**config.mk**
```make
export PLATFORM = ihp-sg13g2
export DESIGN_NAME = dir_cmd_scheduler
export DESIGN_NICKNAME = d
export VERILOG_FILES = /design/src/rtl/snake_pkg.sv /design/src/rtl/button_debouncer.sv /design/src/rtl/dir_cmd_scheduler.sv
export SDC_FILE = /design/constraint.sdc
export NUM_CORES = 1
export LEC_CHECK = 0
export ABC_AREA = 1
export BUFFER_PORTS_ARGS = -buffer_cell sg13g2_buf_2
export CORE_ASPECT_RATIO = 1.25
export CORE_MARGIN = 30
export CORE_UTILIZATION = 40
export CTS_CLUSTER_SIZE = 5
export DETAILED_ROUTE_END_ITERATION = 8
export PLACE_DENSITY = 0.61
export SLEW_MARGIN = 20
export SYNTH_ARGS = -nofsm -noshare
export SYNTH_HDL_FRONTEND = slang
export SYNTH_SLANG_ARGS = --single-unit
```
**constraint.sdc**
```tcl
create_clock -name clk -period 2.55 [get_ports clk]
set_input_delay 0.3825 -clock clk [delete_from_list [all_inputs] [get_ports clk]]
set_output_delay 0.3825 -clock clk [all_outputs]
set_load 0.1 [all_outputs]
```
**src/rtl/snake_pkg.sv**
```systemverilog
// Shared snake-game definitions: direction encodings, bluetooth command
// bytes, game-state codes and a small bluetooth decode helper.
package snake_pkg;

    typedef enum logic [1:0] {
        DIR_RIGHT = 2'b00,
        DIR_DOWN  = 2'b01,
        DIR_LEFT  = 2'b10,
        DIR_UP    = 2'b11
    } dir_t;

    typedef enum logic [2:0] {
        GS_INIT  = 3'd0,
        GS_GAME  = 3'd1,
        GS_START = 3'd2,
        GS_LOSE  = 3'd3,
        GS_WIN   = 3'd4
    } game_state_t;

    localparam logic [7:0] BT_UP    = 8'h55;
    localparam logic [7:0] BT_LEFT  = 8'h48;
    localparam logic [7:0] BT_DOWN  = 8'h4A;
    localparam logic [7:0] BT_RIGHT = 8'h4B;

    typedef struct packed {
        logic valid;
        dir_t dir;
    } bt_cmd_t;

    // Map a received byte onto a direction; valid is low for any other byte.
    function automatic bt_cmd_t bt_decode(input logic [7:0] b);
        bt_cmd_t r;
        r.valid = 1'b1;
        r.dir   = DIR_RIGHT;
        case (b)
            BT_UP:    r.dir = DIR_UP;
            BT_LEFT:  r.dir = DIR_LEFT;
            BT_DOWN:  r.dir = DIR_DOWN;
            BT_RIGHT: r.dir = DIR_RIGHT;
            default:  r.valid = 1'b0;
        endcase
        return r;
    endfunction

    // Opposite heading: flipping bit 1 swaps right/left and down/up.
    function automatic dir_t dir_reverse(input dir_t d);
        return dir_t'(d ^ 2'b10);
    endfunction

endpackage

```
**src/rtl/button_debouncer.sv**
```systemverilog
// Two-flop synchroniser, counter debouncer and rising-edge detector for one
// raw push button. press pulses for one clk when the debounced level rises.
import snake_pkg::*;

module button_debouncer #(
    parameter int unsigned DEBOUNCE_CYCLES = 1000000
) (
    input  logic clk,
    input  logic rst,
    input  logic button,
    output logic press
);

    localparam int unsigned CW = (DEBOUNCE_CYCLES > 1) ? $clog2(DEBOUNCE_CYCLES) : 1;
    localparam logic [CW-1:0] LAST = CW'(DEBOUNCE_CYCLES - 1);

    logic          sync_q1;
    logic          sync_q2;
    logic          level;
    logic [CW-1:0] count;

    // Bring the asynchronous button into the clk domain.
    always_ff @(posedge clk or posedge rst) begin
        if (rst) begin
            sync_q1 <= 1'b0;
            sync_q2 <= 1'b0;
        end else begin
            sync_q1 <= button;
            sync_q2 <= sync_q1;
        end
    end

    // Count consecutive samples that disagree with the debounced level; flip on the last one.
    always_ff @(posedge clk or posedge rst) begin
        if (rst) begin
            count <= '0;
            level <= 1'b0;
            press <= 1'b0;
        end else begin
            press <= 1'b0;
            if (sync_q2 == level) begin
                count <= '0;
            end else if (count == LAST) begin
                count <= '0;
                level <= sync_q2;
                press <= sync_q2;
            end else begin
                count <= count + CW'(1);
            end
        end
    end

endmodule

```
**src/rtl/dir_cmd_scheduler.sv**
```systemverilog
// Snake direction command scheduler: merges debounced board buttons and
// bluetooth bytes into one command per cycle, filters no-op and reversing
// turns, and queues accepted turns so each step_tick applies the next one.
import snake_pkg::*;

module dir_cmd_scheduler #(
    parameter int unsigned DEBOUNCE_CYCLES = 1000000,
    parameter int unsigned DEPTH           = 4
) (
    input  logic       clk,
    input  logic       rst,
    input  logic       right,
    input  logic       down,
    input  logic       left,
    input  logic       up,
    input  logic [7:0] bluetooth_data,
    input  logic       step_tick,
    input  logic       game_active,
    output logic [1:0] new_direction,
    output logic [3:0] pending,
    output logic       cmd_accept,
    output logic       cmd_drop
);

    localparam int unsigned PW        = (DEPTH > 1) ? $clog2(DEPTH) : 1;
    localparam logic [3:0]  DEPTH_CNT = 4'(DEPTH);

    // Bit index equals the direction code of that button.
    logic [3:0] buttons;
    logic [3:0] press;

    assign buttons = {up, left, down, right};

    for (genvar i = 0; i < 4; i++) begin : g_btn
        button_debouncer #(
            .DEBOUNCE_CYCLES(DEBOUNCE_CYCLES)
        ) u_deb (
            .clk    (clk),
            .rst    (rst),
            .button (buttons[i]),
            .press  (press[i])
        );
    end

    logic [7:0] bt_prev;
    bt_cmd_t    bt_dec;
    logic       bt_new;

    assign bt_dec = bt_decode(bluetooth_data);
    assign bt_new = bt_dec.valid && (bluetooth_data != bt_prev);

    // Remember the last recognised bluetooth code, even if its command loses or is ignored.
    always_ff @(posedge clk or posedge rst) begin
        if (rst) begin
            bt_prev <= '0;
        end else if (bt_dec.valid) begin
            bt_prev <= bluetooth_data;
        end
    end

    logic cmd_valid;
    dir_t cmd_dir;

    // Fixed-priority pick of at most one command per cycle.
    always_comb begin
        cmd_valid = 1'b1;
        cmd_dir   = DIR_RIGHT;
        if (press[0]) begin
            cmd_dir = DIR_RIGHT;
        end else if (press[1]) begin
            cmd_dir = DIR_DOWN;
        end else if (press[2]) begin
            cmd_dir = DIR_LEFT;
        end else if (press[3]) begin
            cmd_dir = DIR_UP;
        end else if (bt_new) begin
            cmd_dir = bt_dec.dir;
        end else begin
            cmd_valid = 1'b0;
        end
    end

    dir_t          fifo_mem [DEPTH];
    logic [PW-1:0] wr_ptr;
    logic [PW-1:0] rd_ptr;
    logic [3:0]    count;
    dir_t          ref_dir;
    logic          full;
    logic          cmd_ok;
    logic          push;
    logic          pop;
    logic          drop;

    // Turn filter against the heading the snake will have when this command runs, plus queue control.
    always_comb begin
        ref_dir = (count != '0) ? fifo_mem[wr_ptr - PW'(1)] : dir_t'(new_direction);
        full    = (count == DEPTH_CNT);
        cmd_ok  = cmd_valid && game_active &&
                  (cmd_dir != ref_dir) && (cmd_dir != dir_reverse(ref_dir));
        pop     = game_active && step_tick && (count != '0);
        // A tick on a full queue frees the head slot in the same edge, so the push still fits.
        push    = cmd_ok && (!full || step_tick);
        drop    = cmd_ok && full && !step_tick;
    end

    // Queue storage; only entries below count are ever read.
    always_ff @(posedge clk) begin
        if (push) begin
            fifo_mem[wr_ptr] <= cmd_dir;
        end
    end

    // Pointers, occupancy, applied direction and status pulses.
    always_ff @(posedge clk or posedge rst) begin
        if (rst) begin
            wr_ptr        <= '0;
            rd_ptr        <= '0;
            count         <= '0;
            new_direction <= DIR_RIGHT;
            cmd_accept    <= 1'b0;
            cmd_drop      <= 1'b0;
        end else begin
            cmd_accept <= push;
            cmd_drop   <= drop;
            if (!game_active) begin
                wr_ptr        <= '0;
                rd_ptr        <= '0;
                count         <= '0;
                new_direction <= DIR_RIGHT;
            end else begin
                if (push) begin
                    wr_ptr <= wr_ptr + PW'(1);
                end
                if (pop) begin
                    rd_ptr        <= rd_ptr + PW'(1);
                    new_direction <= fifo_mem[rd_ptr];
                end
                case ({push, pop})
                    2'b10:   count <= count + 4'd1;
                    2'b01:   count <= count - 4'd1;
                    default: count <= count;
                endcase
            end
        end
    end

    assign pending = count;

endmodule

```
Yosys cells after proc, flatten, opt, wreduce, memory -nomap -nowiden
Memories as Yosys holds them, arrays and structs flattened. Cells that the tools add are included.

Bits in registers: 116. Memory bits (writable): 8. Logic and storage cells: 120. Memories: 1.

Add/sub/neg operators: 9. Equal/unequal tests: 21. Multiplexer cells: 39. Bitwise gates (word level): 5. Reduce and logical (&&, ||, !) cells: 18.

Memories: fifo_mem (depth 4, width 2, read ports 2, clocked after memory_dff 0, wr ports 1, RTL line dir_cmd_scheduler.sv:83) `dir_t fifo_mem [DEPTH];`.

Operator list (number): 2-to-1 mux 20 bit (8); adder 20 x 1 -> 20 bit, second input constant (4); == test 20 bit, second input constant (4); == test 8 x 7 -> 1 bit, second input constant (4); 2-to-1 mux 2 bit (12); 2-to-1 mux 1 bit (16); logical AND 1 bit (9); != test 8 bit (1); case mux 4 bit (2 select lines) (1); AND reduction 2 bit (4); case mux 2 bit (3 select lines) (1); NOT 1 bit (5); adder 2 x 1 -> 2 bit, second input constant (2); adder 4 x 1 -> 4 bit, second input constant (1); == test 1 bit (4); == test 4 x 3 -> 1 bit, second input constant (1); 2-to-1 mux 4 bit (1); != test 2 x 1 -> 1 bit, second input constant (2); != test 2 bit (2); nonzero test 4 bit (1); OR reduction 4 bit (1); subtractor 4 x 1 -> 4 bit, second input constant (1); != test 3 x 1 -> 1 bit, second input constant (1); == test 2 x 1 -> 1 bit, second input constant (1); 4 further kinds (5).

Depth between registers and ports, before layout
Gate-level depths: netlist (run 1).

Word-level depth: 16. Depth in mapped cells: 24. Depth with buffers taken out: 24.

By module
A second synthesis (run 1) with hierarchy kept.

Cell total of the unflattened synthesis: 665. Area, all modules: 10668.6 µm².

By module, submodules not included: button_debouncer (times used 4, cells an instance 114, area each 1928.7 µm², seq. area each 1175.7 µm²); dir_cmd_scheduler (times used 1, cells an instance 209, area each 2953.7 µm², seq. area each 1371.7 µm²).

Worst setup path before layout (run 1)
OpenSTA, ideal clock, no wires.

Kind: in2reg. Start: input port bluetooth_data[7]. End: register count[3], in the netlist pending[3]. Library setup time: 121 ps. Arrival time: 1670 ps. Slack: 759 ps. Cell stages on the path: 23. Buffers on the path: 1. Cell sequence: inv_1 nand2_2 nor2_1 nand2_1 nand3_1 buf_8 nand3_1 nand2_1 nand2_1 nand2_2 nand2_2 nand2_1 nand2_1 nand2_2 nand2_2 nor2_1 a21oi_2 nand2_2 nand2_1 nand2_1 nand2_1 nand2_1 nand2_1.

Longest elaborated chain between the ends: 16. Elaborated cells between the ends (all ways): 30.

Ends and longest elaborated chain: start, declared (RTL line dir_cmd_scheduler.sv:16) `input logic [7:0] bluetooth_data,`; == test 8 x 7 -> 1 bit (RTL line snake_pkg.sv:35) `case (b)`; OR reduction 4 bit (no line); 2-to-1 mux 1 bit (RTL line snake_pkg.sv:35); logical AND 1 bit (RTL line dir_cmd_scheduler.sv:50) `assign bt_new = bt_dec.valid && (bluetooth_data != bt_prev);`; 2-to-1 mux 2 bit or 2-to-1 mux 1 bit (tied branches) (RTL line dir_cmd_scheduler.sv:76) `end else if (bt_new) begin`; 2-to-1 mux 2 bit or 2-to-1 mux 1 bit (tied branches) (RTL line dir_cmd_scheduler.sv:74) `end else if (press[3]) begin`; 2-to-1 mux 2 bit or 2-to-1 mux 1 bit (tied branches) (RTL line dir_cmd_scheduler.sv:72) `end else if (press[2]) begin`; 2-to-1 mux 2 bit or 2-to-1 mux 1 bit (tied branches) (RTL line dir_cmd_scheduler.sv:70) `end else if (press[1]) begin`; 2-to-1 mux 2 bit or 2-to-1 mux 1 bit (tied branches) (RTL line dir_cmd_scheduler.sv:68) `if (press[0]) begin`; != test 2 bit or logical AND 1 bit (tied branches) (RTL line dir_cmd_scheduler.sv:99, dir_cmd_scheduler.sv:98); logical AND 1 bit (RTL line dir_cmd_scheduler.sv:98) `cmd_ok = cmd_valid && game_active &&`; logical AND 1 bit * (RTL line dir_cmd_scheduler.sv:99) `(cmd_dir != ref_dir) && (cmd_dir != dir_reverse(ref_dir));`; logical AND 1 bit * (RTL line dir_cmd_scheduler.sv:102) `push = cmd_ok && (!full || step_tick);`; == test 2 x 1 -> 1 bit or == test 2 bit (tied branches) (RTL line dir_cmd_scheduler.sv:138) `case ({push, pop})`; case mux 4 bit (2 select lines) (RTL line dir_cmd_scheduler.sv:138); 2-to-1 mux 4 bit (RTL line dir_cmd_scheduler.sv:125) `if (!game_active) begin`; end signal, assigned (RTL line dir_cmd_scheduler.sv:139) `2'b10: count <= count + 4'd1;`; end signal, assigned (RTL line dir_cmd_scheduler.sv:140) `2'b01: count <= count - 4'd1;`; end signal, assigned (RTL line dir_cmd_scheduler.sv:141) `default: count <= count;`; end, declared (RTL line dir_cmd_scheduler.sv:86) `logic [3:0] count;`.

Every way passes the cells marked *; elsewhere a longest branch is shown, timed or not. A chain may end at the register's enable or synchronous reset.

Worst setup path in the final report (run 1)
Start: register g_btn[0].u_deb.count[0]. End: register g_btn[0].u_deb.count[19].

Longest elaborated chain between the ends: 3. Elaborated cells between the ends (all ways): 4.

Ends and longest elaborated chain: start, declared (RTL line button_debouncer.sv:20) `logic [CW-1:0] count;`; start signal, assigned (RTL line button_debouncer.sv:48) `count <= count + CW'(1);`; adder 20 x 1 -> 20 bit or == test 20 bit (tied branches) (RTL line button_debouncer.sv:48, button_debouncer.sv:43); 2-to-1 mux 20 bit * (RTL line button_debouncer.sv:43) `end else if (count == LAST) begin`; 2-to-1 mux 20 bit * (RTL line button_debouncer.sv:41) `if (sync_q2 == level) begin`.

Marked as above.

==> metrics.md, run 1 <==
| Metric | Value |
|---|---|
| Run status | finished with violations |
| Failing checks | fanout limit |
| Pre-Repair DR Iteration Count | 4 |
| Yosys warning count | 1 |
| Placed instance count | 701 |
| Maximum number of pins on one net before global-route repair | 17 |
| Setup Skew | 0.00566 ns |
| Total number of vias | 4332 |
| CTS tree | done |
| Mapped Cells | between 600 and 700 |
| Total negative setup slack | 0 ns |
| Cell mode on critical path | nand2_2 |
| CP max stage delay | around 0.2 ns |
| Clk sink count | 124 |
| Via density | 5.75 |
| Largest cells by area after synthesis | dfrbpq_1, nor2_1, nor3_1, nand2_2, nand2_1 |
| Remaining DRCs | 0 |
| Crit Path Category | reg2reg |
| Worst Path Arrival | 2.08 ns |
| CP max-delay cell | dfrbpq_1 |
| Die W | 206 um |
| Core area | 0.0265 mm2 |
| Share of layout cells above drive strength 1 | 23.3% |
| Worst EP required | approximately 2.8 ns |
| Post_cts resized | 0 |
| Layout area overhead | 17.7% |
| Die ar. | 0.0501 mm2 |
| Leading area contributor after synthesis | dfrbpq_1 |
| Fillcell total | 1573 |
| WL per Instance | slightly above 20 um |
| Proportion of netlist area held by the largest area contributor | a little under three fifths |
| Gpl congestion | 0.499 |
| Hold_buf cts | 0 |
| RSZ-0062 raised after global routing | no |
| Core Rows | 48 |
| Worst Setup SP | g_btn[0].u_deb.count[0] |
| Fin. Hold Viols | 0 |
| Period utilisation layout | 72.7% |
| Starting Density | 40.4% |
| Die height | 243 um |
| Hold slack | 0.109 ns |
| Most used DFF post-synth | dfrbpq_1 |
| Syn Area/Cell | 16.3 um2 |
| Pwr/cell area | ~460 mW/mm2 |
| Hpwl dp | 11100 um |
| Post-CTS setup buffers | 0 |
| Total gr overflow | 0 |
| Ant. Diodes | 0 |
| Endpoint type of the worst setup path | flip-flop |
| Metal4 wire length | 273 um |
| Flops & latches, synth | ~120 |
| Max cap viols | 0 |
| Reg2reg path depth | 24 |
| Final Max Tran Viols | 0 |
| Worst-Skew Late Latency | 0.36 ns |
| Metal2 Routed Length | 8490 um |
| Pins over their fanout limit | 1 |
| CP endpoint | g_btn[0].u_deb.count[19] |
| Final critical-path required period | 1.85 ns |
| Antenna violations before repair | 0 |
| CTS Buf Count | 49 |
| Min-delay worst type | in2reg |
| Max IR drop VDD | around 0.0065 V |
| Worst r2r src | g_btn[0].u_deb.count[0] |
| Cell Area, Synth | ~0.011 mm2 |
| Tot GR Track Use | 4.28% |
| Num ports | 24 |
| First-pass GRT wire length | 25900 um |
| Number of distinct library cells after synthesis | 32 |
| Depth of the CTS H-tree | 5 |
| Port Buffers | 23 |
| Vias in the first global route | 4571 |
| Routed WL | between 15000 and 20000 um |
| Worst reg2reg setup slack | 0.70 ns |
| 1st-iter DRT viols | 205 |
| Crit start category | flip-flop |
| # setup viols final | 0 |
| Fin cells | 754 |
| Reg-to-Reg End | g_btn[0].u_deb.count[19] |
| Peak fanout along the critical path | 3 |
| Most frequent cells in the layout | dfrbpq_1, nor2_1, nor3_1 |
| Worst-path clk slew | 0.02 ns |
| Relative slew slack | 90.4% |
| Root buf cell | buf_8 |
| CP cell instances | nand2_2, inv_4, nand2_2, inv_2, nand2_1, inv_2, nand2_2, inv_4, nand2_2, nor2b_2, nand2_2, nor2_2, nand2_2, nor2b_2, nand2_2, nor2b_2, nand2_2, nor2b_2, nand2_2, nor2_2, nand2_2, inv_1, nor2_1, nor3_2 |
| Fmax | 539 MHz |
| # Taps | 0 |
| Clock Path Buffers | 3 |
| Antenna viol nets, final | 0 |
| Leakage | 937 nW |
| Routed wl Metal3 | 6420 um |
| Slew @ Worst Pin | 0.241 ns |
| # nets final | approximately 770 |
| Sequential share of the synthesized area | between 50 and 60% |
| Commonest non-fill, non-tap cell in the layout | dfrbpq_1 |
[synth_stat cells, types with 2 or more instances]
master,number
or4_1,3
nand4_1,4
nor2b_2,22
nor3_1,78
buf_1,6
nor2b_1,10
nor4_1,4
a21o_1,2
a21oi_1,15
nor2_2,6
inv_2,9
and2_1,2
dfrbpq_1,124
o21ai_1,11
inv_1,73
nand2b_1,2
inv_4,10
nand2_2,49
xnor2_1,8
nand2_1,67
a22oi_1,4
nand3_1,15
nor3_2,5
xor2_1,5
mux2_1,4
nor2_1,110
and3_1,2
[per-layer routing]
metal / up-vias / track usage (%) / part of all wire, %
Metal5: - / 0 / 0
Metal4: 0 / 0.0617 / 1.8
Metal3: 50 / 6.60 / 42
Metal2: 1913 / 10.9 / 56
Metal1: 2369 / - / -
[through the flow]
stage	area [um2]	total power, mW	setup slack [ns]	util [%]
global placement	11100	3.20	0.645	41.8
global route	12600	5.95	0.461	47.5
floorplan	10700	3.11	0.759	-
finish	12600	5.76	0.696	47.5
detailed placement	11100	3.21	0.564	41.8
CTS	12600	5.81	0.670	47.5
[sequential cells by signal, summed over array words and instances (netlist names)]
| signal | cells |
|---|---|
| bt_prev | 8 |
| cmd_accept | 1 |
| cmd_drop | 1 |
| fifo_mem | 8 |
| g_btn.u_deb.count | 80 |
| g_btn.u_deb.level | 4 |
| g_btn.u_deb.press | 4 |
| g_btn.u_deb.sync_q1 | 4 |
| g_btn.u_deb.sync_q2 | 4 |
| new_direction | 2 |
| pending | 4 |
| rd_ptr | 2 |
| wr_ptr | 2 |
[layout make-up]
| cell class | instances | area, um2 | area share (%) |
|---|---|---|---|
| clock buffers | 49 | 1500 | 12.0 |
| clock inverters | 4 | 21.8 | 0.173 |
| inverters | 92 | 573 | 4.56 |
| multi-input cells | 431 | 3970 | 31.6 |
| flip-flops and latches | 124 | 6070 | 48.3 |
| tie cells | 8 | 58.1 | 0.461 |
| repair buffers | 46 | 377 | 3.00 |
[worst min-delay path by stage]
stage                            from                endpoint  slack, ns  depth (start not counted)
2_1_floorplan  g_btn[0].u_deb.sync_q1  g_btn[0].u_deb.sync_q2       0.18                          0
3_3_place_gp   g_btn[1].u_deb.sync_q1  g_btn[1].u_deb.sync_q2       0.19                          0
3_5_place_dp   g_btn[1].u_deb.sync_q1  g_btn[1].u_deb.sync_q2       0.18                          0
4_1_cts                          down  g_btn[1].u_deb.sync_q1       0.09                          1
5_1_grt                          down  g_btn[1].u_deb.sync_q1       0.08                          1
6_report                         down  g_btn[1].u_deb.sync_q1       0.11                          1
[cells by family (layout without fill, tap and decap cells)]
kind of cell / count (synthesis) / after routing / synth area share [%]
multiplexers: 4 / 4 / 0.679
other: 1 / 8 / 0.0679
AO/OA/AOI/OAI: 33 / 33 / 2.98
buffers and inverters: 99 / 191 / 5.97
XOR/XNOR: 13 / 13 / 1.76
flip-flops: 124 / 124 / 56.8
AND/OR/NAND/NOR: 381 / 381 / 31.7
[power by group]
part / internal, mW / switching (mW) / total, mW
combinational: 0.111 / 0.286 / 0.397
sequential: 2.74 / 0.0489 / 2.79
clock: 1.86 / 0.715 / 2.58
[critical path, delay by kind of cell (launching register included)]
kind | cells | cell delay, ns
buf+inv | 5 | 0.21
flops | 1 | 0.20
simple gates | 19 | 1.32
(Power assumes the default switching activity.)
==> run 2, diff against run 1 <==
PLACE_DENSITY = 0.58   (was 0.61)
clock period = 1.8 ns   (was 2.55 ns; I/O delays follow)
==> metrics.md, run 2 (synthesis results as in run 1) <==
| Metric | Value |
|---|---|
| Run status | finished with violations |
| Failing checks | fanout limit |
| 1st-iter DRT viols | around 180 |
| Tot GR Track Use | between 4 and 5% |
| Fin cells | 833 |
| Top reg by flops | g_btn.u_deb.count |
| Ant. Diodes | 0 |
| Num ports | 24 |
| Hpwl dp | 11800 um |
| Max IR drop VDD | 0.0191 V |
| Hold slack | 0.124 ns |
| First-pass GRT wire length | 27100 um |
| Fillcell total | roughly 1500 |
| Worst reg2reg setup slack | slightly above 0.03 ns |
| Worst Setup SP | g_btn[1].u_deb.count[0] |
| Worst-path clk slew | 0.02 ns |
| Pre-Repair DR Iteration Count | 4 |
| Worst EP required | roughly 2.0 ns |
| Port Buffers | 23 |
| Antenna viol nets, final | 0 |
| Worst Path Arrival | 2.00 ns |
| Peak fanout along the critical path | 3 |
| CTS Buf Count | 49 |
| Max cap viols | 0 |
| Crit Path Category | reg2reg |
| Final Max Tran Viols | 0 |
| Layout area overhead | 24.8% |
| Worst r2r src | g_btn[1].u_deb.count[0] |
| Starting Density | between 40% and 50% |
| # Taps | 0 |
| Fmax | 565 MHz |
| Pwr/cell area | about 600 mW/mm2 |
| # nets final | around 850 |
| Core area | 0.0265 mm2 |
| Routed WL | 16600 um |
| Fin. Hold Viols | 0 |
| Leakage | 903 nW |
| Worst-Skew Late Latency | approximately 0.36 ns |
| Slew @ Worst Pin | 0.267 ns |
| Reg-to-Reg End | g_btn[1].u_deb.count[18] |
| Depth of the CTS H-tree | 5 |
| Die W | 206 um |
| Remaining DRCs | 0 |
| Total gr overflow | 0 |
| # setup viols final | 0 |
| Share of layout cells above drive strength 1 | 25.8% |
| Total negative setup slack | 0 ns |
| WL per Instance | 20.0 um |
| Max reg flops | 80 |
| Clock Path Buffers | 3 |
| Core Rows | 48 |
| Clk sink count | between 100 and 150 |
| Period utilisation layout | between 90% and 100% |
| Crit start category | flip-flop |
| Min-delay worst type | in2reg |
| Maximum number of pins on one net before global-route repair | 17 |
| Endpoint type of the worst setup path | flip-flop |
| Final critical-path required period | 1.77 ns |
| CTS tree | done |
| Largest regs | g_btn.u_deb.count (80), bt_prev (8), fifo_mem (8) |
| Gpl congestion | between 0.4 and 0.5 |
| Via density | about 5.4 |
| Most frequent cells in the layout | dfrbpq_1, nor2_1, buf_1 |
| RSZ-0062 raised after global routing | yes |
| Placed instance count | 720 |
| Vias in the first global route | 4581 |
| Pins over their fanout limit | 1 |
| Die height | 243 um |
| Post-layout util | 50.4% |
| CP endpoint | g_btn[1].u_deb.count[18] |
| Commonest non-fill, non-tap cell in the layout | dfrbpq_1 |
| Total number of vias | 4523 |
| Reg2reg path depth | 25 |
| Setup Skew | between 0.009 and 0.01 ns |
| Root buf cell | buf_8 |
| Die ar. | 0.0501 mm2 |
| Antenna violations before repair | 0 |
| Relative slew slack | 89.4% |
-- run 2: routing by layer --
metal   GRT usage [%]  routed length (um)
Metal3           6.57                6390
Metal5              0                   0
Metal4              0                 164
Metal2           12.0               10100
-- run 2: worst min-delay path by stage --
stage                                 from                endpoint  slack, ns  depth (start not counted)
floorplan           g_btn[0].u_deb.sync_q1  g_btn[0].u_deb.sync_q2       0.18                          0
global placement    g_btn[2].u_deb.sync_q1  g_btn[2].u_deb.sync_q2       0.19                          0
detailed placement  g_btn[2].u_deb.sync_q1  g_btn[2].u_deb.sync_q2       0.18                          0
CTS                              step_tick                cmd_drop       0.10                          3
global route                     step_tick                cmd_drop       0.12                          3
finish                           step_tick                cmd_drop       0.12                          3
-- run 2: final cells by class --
cell class | count | area (um2) | share of cell area [%]
inverters | 92 | 586 | 4.39
tie cells | 8 | 58.1 | 0.435
repair buffers | 125 | 996 | 7.47
flip-flops and latches | 124 | 6090 | 45.6
clock inverters | 4 | 21.8 | 0.163
clock buffers | 49 | 1500 | 11.3
multi-input cells | 431 | 4090 | 30.6
-- run 2: per-stage QoR --
step                power, mW  setup WS [ns]  area [um2]
finish                   8.21         0.0307       13300
global placement         4.54         0.0237       11200
global route             8.48         -0.124       13300
floorplan                4.41          0.114       10700
detailed placement       4.56        -0.0305       11200
CTS                      8.24        0.00332       12800
-- run 2: critical path: stages (launching register included) --
cell and delay (ns):
dfrbpq_2 0.19, nand2_2 0.06, inv_4 0.03, nand2_2 0.05
inv_4 0.03, nand2_2 0.05, inv_4 0.03, nand2_2 0.06
inv_4 0.04, nand2_2 0.05, nor2b_2 0.08, nand2_2 0.07
nor2_2 0.07, nand2_2 0.06, nor2b_2 0.08, nand2_2 0.06
nor2b_2 0.07, nand2_2 0.06, nor2b_2 0.07, nand2_2 0.06
nor2b_2 0.06, nand2_2 0.06, buf_1 0.09, inv_2 0.05
nor2_2 0.04, nor3_2 0.06
-- run 2: report_power, final --
part | internal [mW] | switching [mW] | total, mW
clock | 2.63 | 1.02 | 3.66
combinational | 0.179 | 0.413 | 0.592
sequential | 3.89 | 0.0702 | 3.96
-- run 2: what timing repair did --
| item | in CTS | in global routing |
|---|---|---|
| hold endpoints to repair | 4 | 0 |
| hold buffers | 4 | 0 |
| cloned | 0 | 0 |
| pin swaps | 2 | 18 |
| setup buffers | 3 | 53 |
| resized for setup | 2 | 37 |
| endpoints found under the setup margin | 2 | 22 |
==> run 3, diff against run 2 <==
--- a/config.mk
+++ b/config.mk
@@ -10,3 +10,3 @@
 export CORE_ASPECT_RATIO = 1.25
-export CORE_MARGIN = 30
+export CORE_MARGIN = 25
 export CORE_UTILIZATION = 40
==> constraint.sdc (replaced) <==
create_clock -name clk -period 1.8 [get_ports clk]
set_input_delay 0.09 -clock clk [delete_from_list [all_inputs] [get_ports clk]]
set_output_delay 0.09 -clock clk [all_outputs]
set_load 0.1 [all_outputs]
==> metrics.md, run 3 (synthesis results as in run 1) <==
| Metric | Value |
|---|---|
| Run status | finished with violations |
| Failing checks | fanout limit, setup timing |
| Placed instance count | 710 |
| CP cell instances | buf_1, buf_1, buf_1, buf_1, buf_1, buf_1, buf_1, buf_1, buf_1, buf_1, buf_1, buf_1, buf_1, buf_1, buf_1, buf_1, buf_1, buf_1, buf_1, buf_1, buf_1, buf_1, buf_1, nor2_2 |
| Remaining DRCs | 0 |
| Most frequent cells in the layout | dfrbpq_1, buf_1, nor2_1 |
| Leakage | roughly 860 nW |
| Worst-path clk slew | approximately 0.020 ns |
| Total gr overflow | 0 |
| Depth of the CTS H-tree | 5 |
| Relative slew slack | 89.6% |
| Period utilisation layout | 108% |
| Endpoint type of the worst setup path | flip-flop |
| Metal4 wire length | 282 um |
| Top delay family on crit path | buffers and inverters |
| Post-layout util | 52.2% |
| Cell mode on critical path | buf_1 |
| Hold slack | 0.0238 ns |
| # Taps | 0 |
| Pre-Repair DR Iteration Count | 4 |
| Worst Path Buf+Inv | 23 |
| Pwr/cell area | 610 mW/mm2 |
| Logic pwr share | 7.5% |
| Worst Path Arrival | 2.18 ns |
| Routed WL | 16800 um |
| Crit start category | flip-flop |
| Root buf cell | buf_8 |
| Core area | approximately 0.026 mm2 |
| Gpl congestion | 0.487 |
| Fmax | 515 MHz |
| CP max-delay cell | dfrbpq_2 |
| Hpwl dp | 11200 um |
| Final WS setup | -0.141 ns |
| Worst-Skew Late Latency | ~0.36 ns |
| Fin. Hold Viols | 0 |
| Vias in the first global route | 4518 |
| Routed wl Metal3 | 6620 um |
| Die height | 233 um |
| 1st-iter DRT viols | 166 |
| Top reg by flops | g_btn.u_deb.count |
| Clock power share | 44.4% |
| Slew @ Worst Pin | 0.261 ns |
| Layout area overhead | 26.2% |
| Top sig layer | Metal4 |
| Total number of vias | 4627 |
| Setup Skew | 0.00726 ns |
| Max cap viols | 0 |
| Via density | 5.45 |
| Min-delay worst type | in2reg |
| Sw frac | 18.4% |
| Share of layout cells above drive strength 1 | 26.0% |
| Core Rows | 47 |
| Max reg flops | 80 |
| Num ports | 24 |
| Clock Path Buffers | 3 |
| Peak fanout along the critical path | 3 |
| Largest regs | g_btn.u_deb.count (80), bt_prev (8), fifo_mem (8) |
| Commonest non-fill, non-tap cell in the layout | dfrbpq_1 |
| Part of the power in registers | 48.0% |
| CP max stage delay | 0.19 ns |
| Psw | 1.52 mW |
| Pins over their fanout limit | 1 |
| Ant. Diodes | 0 |
| Worst EP required | 2.04 ns |
| Max IR drop VDD | around 0.012 V |
| WL per Instance | 19.8 um |
| Starting Density | 41.4% |
| Maximum number of pins on one net before global-route repair | 17 |
| # nets final | 863 |
| Metal2 Routed Length | a little under 10000 um |
| Antenna viol nets, final | 0 |
| Die ar. | ~0.046 mm2 |
| RSZ-0062 raised after global routing | yes |
| Int Pwr | about 6.7 mW |
| First-pass GRT wire length | 26100 um |
| Tot GR Track Use | 4.72% |
| CTS tree | done |
| Pwr Total | 8.23 mW |
| Die W | 196 um |
| CTS Buf Count | 49 |
| Crit Path Category | reg2reg |
| Antenna violations before repair | 0 |
| Final Max Tran Viols | 0 |
| Final critical-path required period | 1.94 ns |
| Fin cells | 849 |
| # setup viols final | 1 |
| Clk sink count | 124 |
| Port Buffers | 23 |
-- run 3: cell types whose count changed in the layout (fill, tap and decap cells not counted), sizes merged --
cell,previous run,this run
dlygate4sd3,4,7
buf,170,183
-- run 3: per-layer routing --
metal,global-route usage [%],up-vias
Metal1,-,2566
Metal2,12.3,2010
Metal3,7.12,51
Metal4,0.0577,0
Metal5,0,-
-- run 3: final timing paths --
check	slack [ns]	startpoint	cells past startpoint	end
min in group asynchronous	0.09	rst	3	g_btn[0].u_deb.level
setup reg to reg	-0.14	g_btn[0].u_deb.count[0]	24	g_btn[0].u_deb.count[0]
setup / recovery	-0.14	g_btn[0].u_deb.count[0]	24	g_btn[0].u_deb.count[0]
hold reg to reg	0.19	g_btn[0].u_deb.sync_q1	0	g_btn[0].u_deb.sync_q2
hold / removal	0.02	bluetooth_data[1]	5	bt_prev[1]
max in group asynchronous	1.30	rst	4	g_btn[1].u_deb.count[19]
-- run 3: final cells by class --
| cell class | count | area, um2 |
|---|---|---|
| Sequential cell | 124 | 6090 |
| Fill cell | 1446 | 12300 |
| Multi-Input combinational cell | 431 | 4100 |
| Timing Repair Buffer | 141 | 1130 |
| Clock inverter | 4 | 21.8 |
| Inverter | 92 | 584 |
| Clock buffer | 49 | 1500 |
| Tie cell | 8 | 58.1 |
-- run 3: stage by stage --
stage,area [um2],setup TNS (ns),setup slack (ns)
floorplan,10700,0,0.114
global placement,11100,0,0.0412
detailed placement,11100,-0.0417,-0.0259
CTS,12800,-0.00458,-0.00458
global route,13500,-1.21,-0.291
finish,13500,-0.141,-0.141
-- run 3: power groups by stage --
stage / sequential, mW / combinational [mW] / clock (mW)
6_report: 3.95 / 0.621 / 3.66
5_1_grt: 3.96 / 0.681 / 3.85
4_1_cts: 3.95 / 0.586 / 3.71
3_5_place_dp: 3.98 / 0.574 / 0
3_3_place_gp: 3.97 / 0.560 / 0
2_1_floorplan: 4.12 / 0.292 / 0
-- run 3: worst register-to-register path, stage by stage, from the launching register on --
cell,delay (ns)
dfrbpq_2,0.19
buf_1,0.07
buf_1,0.06
buf_1,0.06
buf_1,0.06
buf_1,0.07
buf_1,0.08
buf_1,0.06
buf_1,0.06
buf_1,0.07
buf_1,0.06
buf_1,0.08
buf_1,0.07
buf_1,0.07
buf_1,0.06
buf_1,0.08
buf_1,0.07
buf_1,0.06
buf_1,0.07
buf_1,0.08
buf_1,0.08
buf_1,0.06
buf_1,0.07
buf_1,0.08
nor2_2,0.04
-- run 3: what timing repair did --
action                                  CTS  global route
pin swaps                                 3            27
endpoints found under the setup margin    5            27
gates resized for setup                   0            46
cloned                                    0             0
setup buffers                             5            74
hold buffers                              7             0
hold endpoints to repair                  8             0
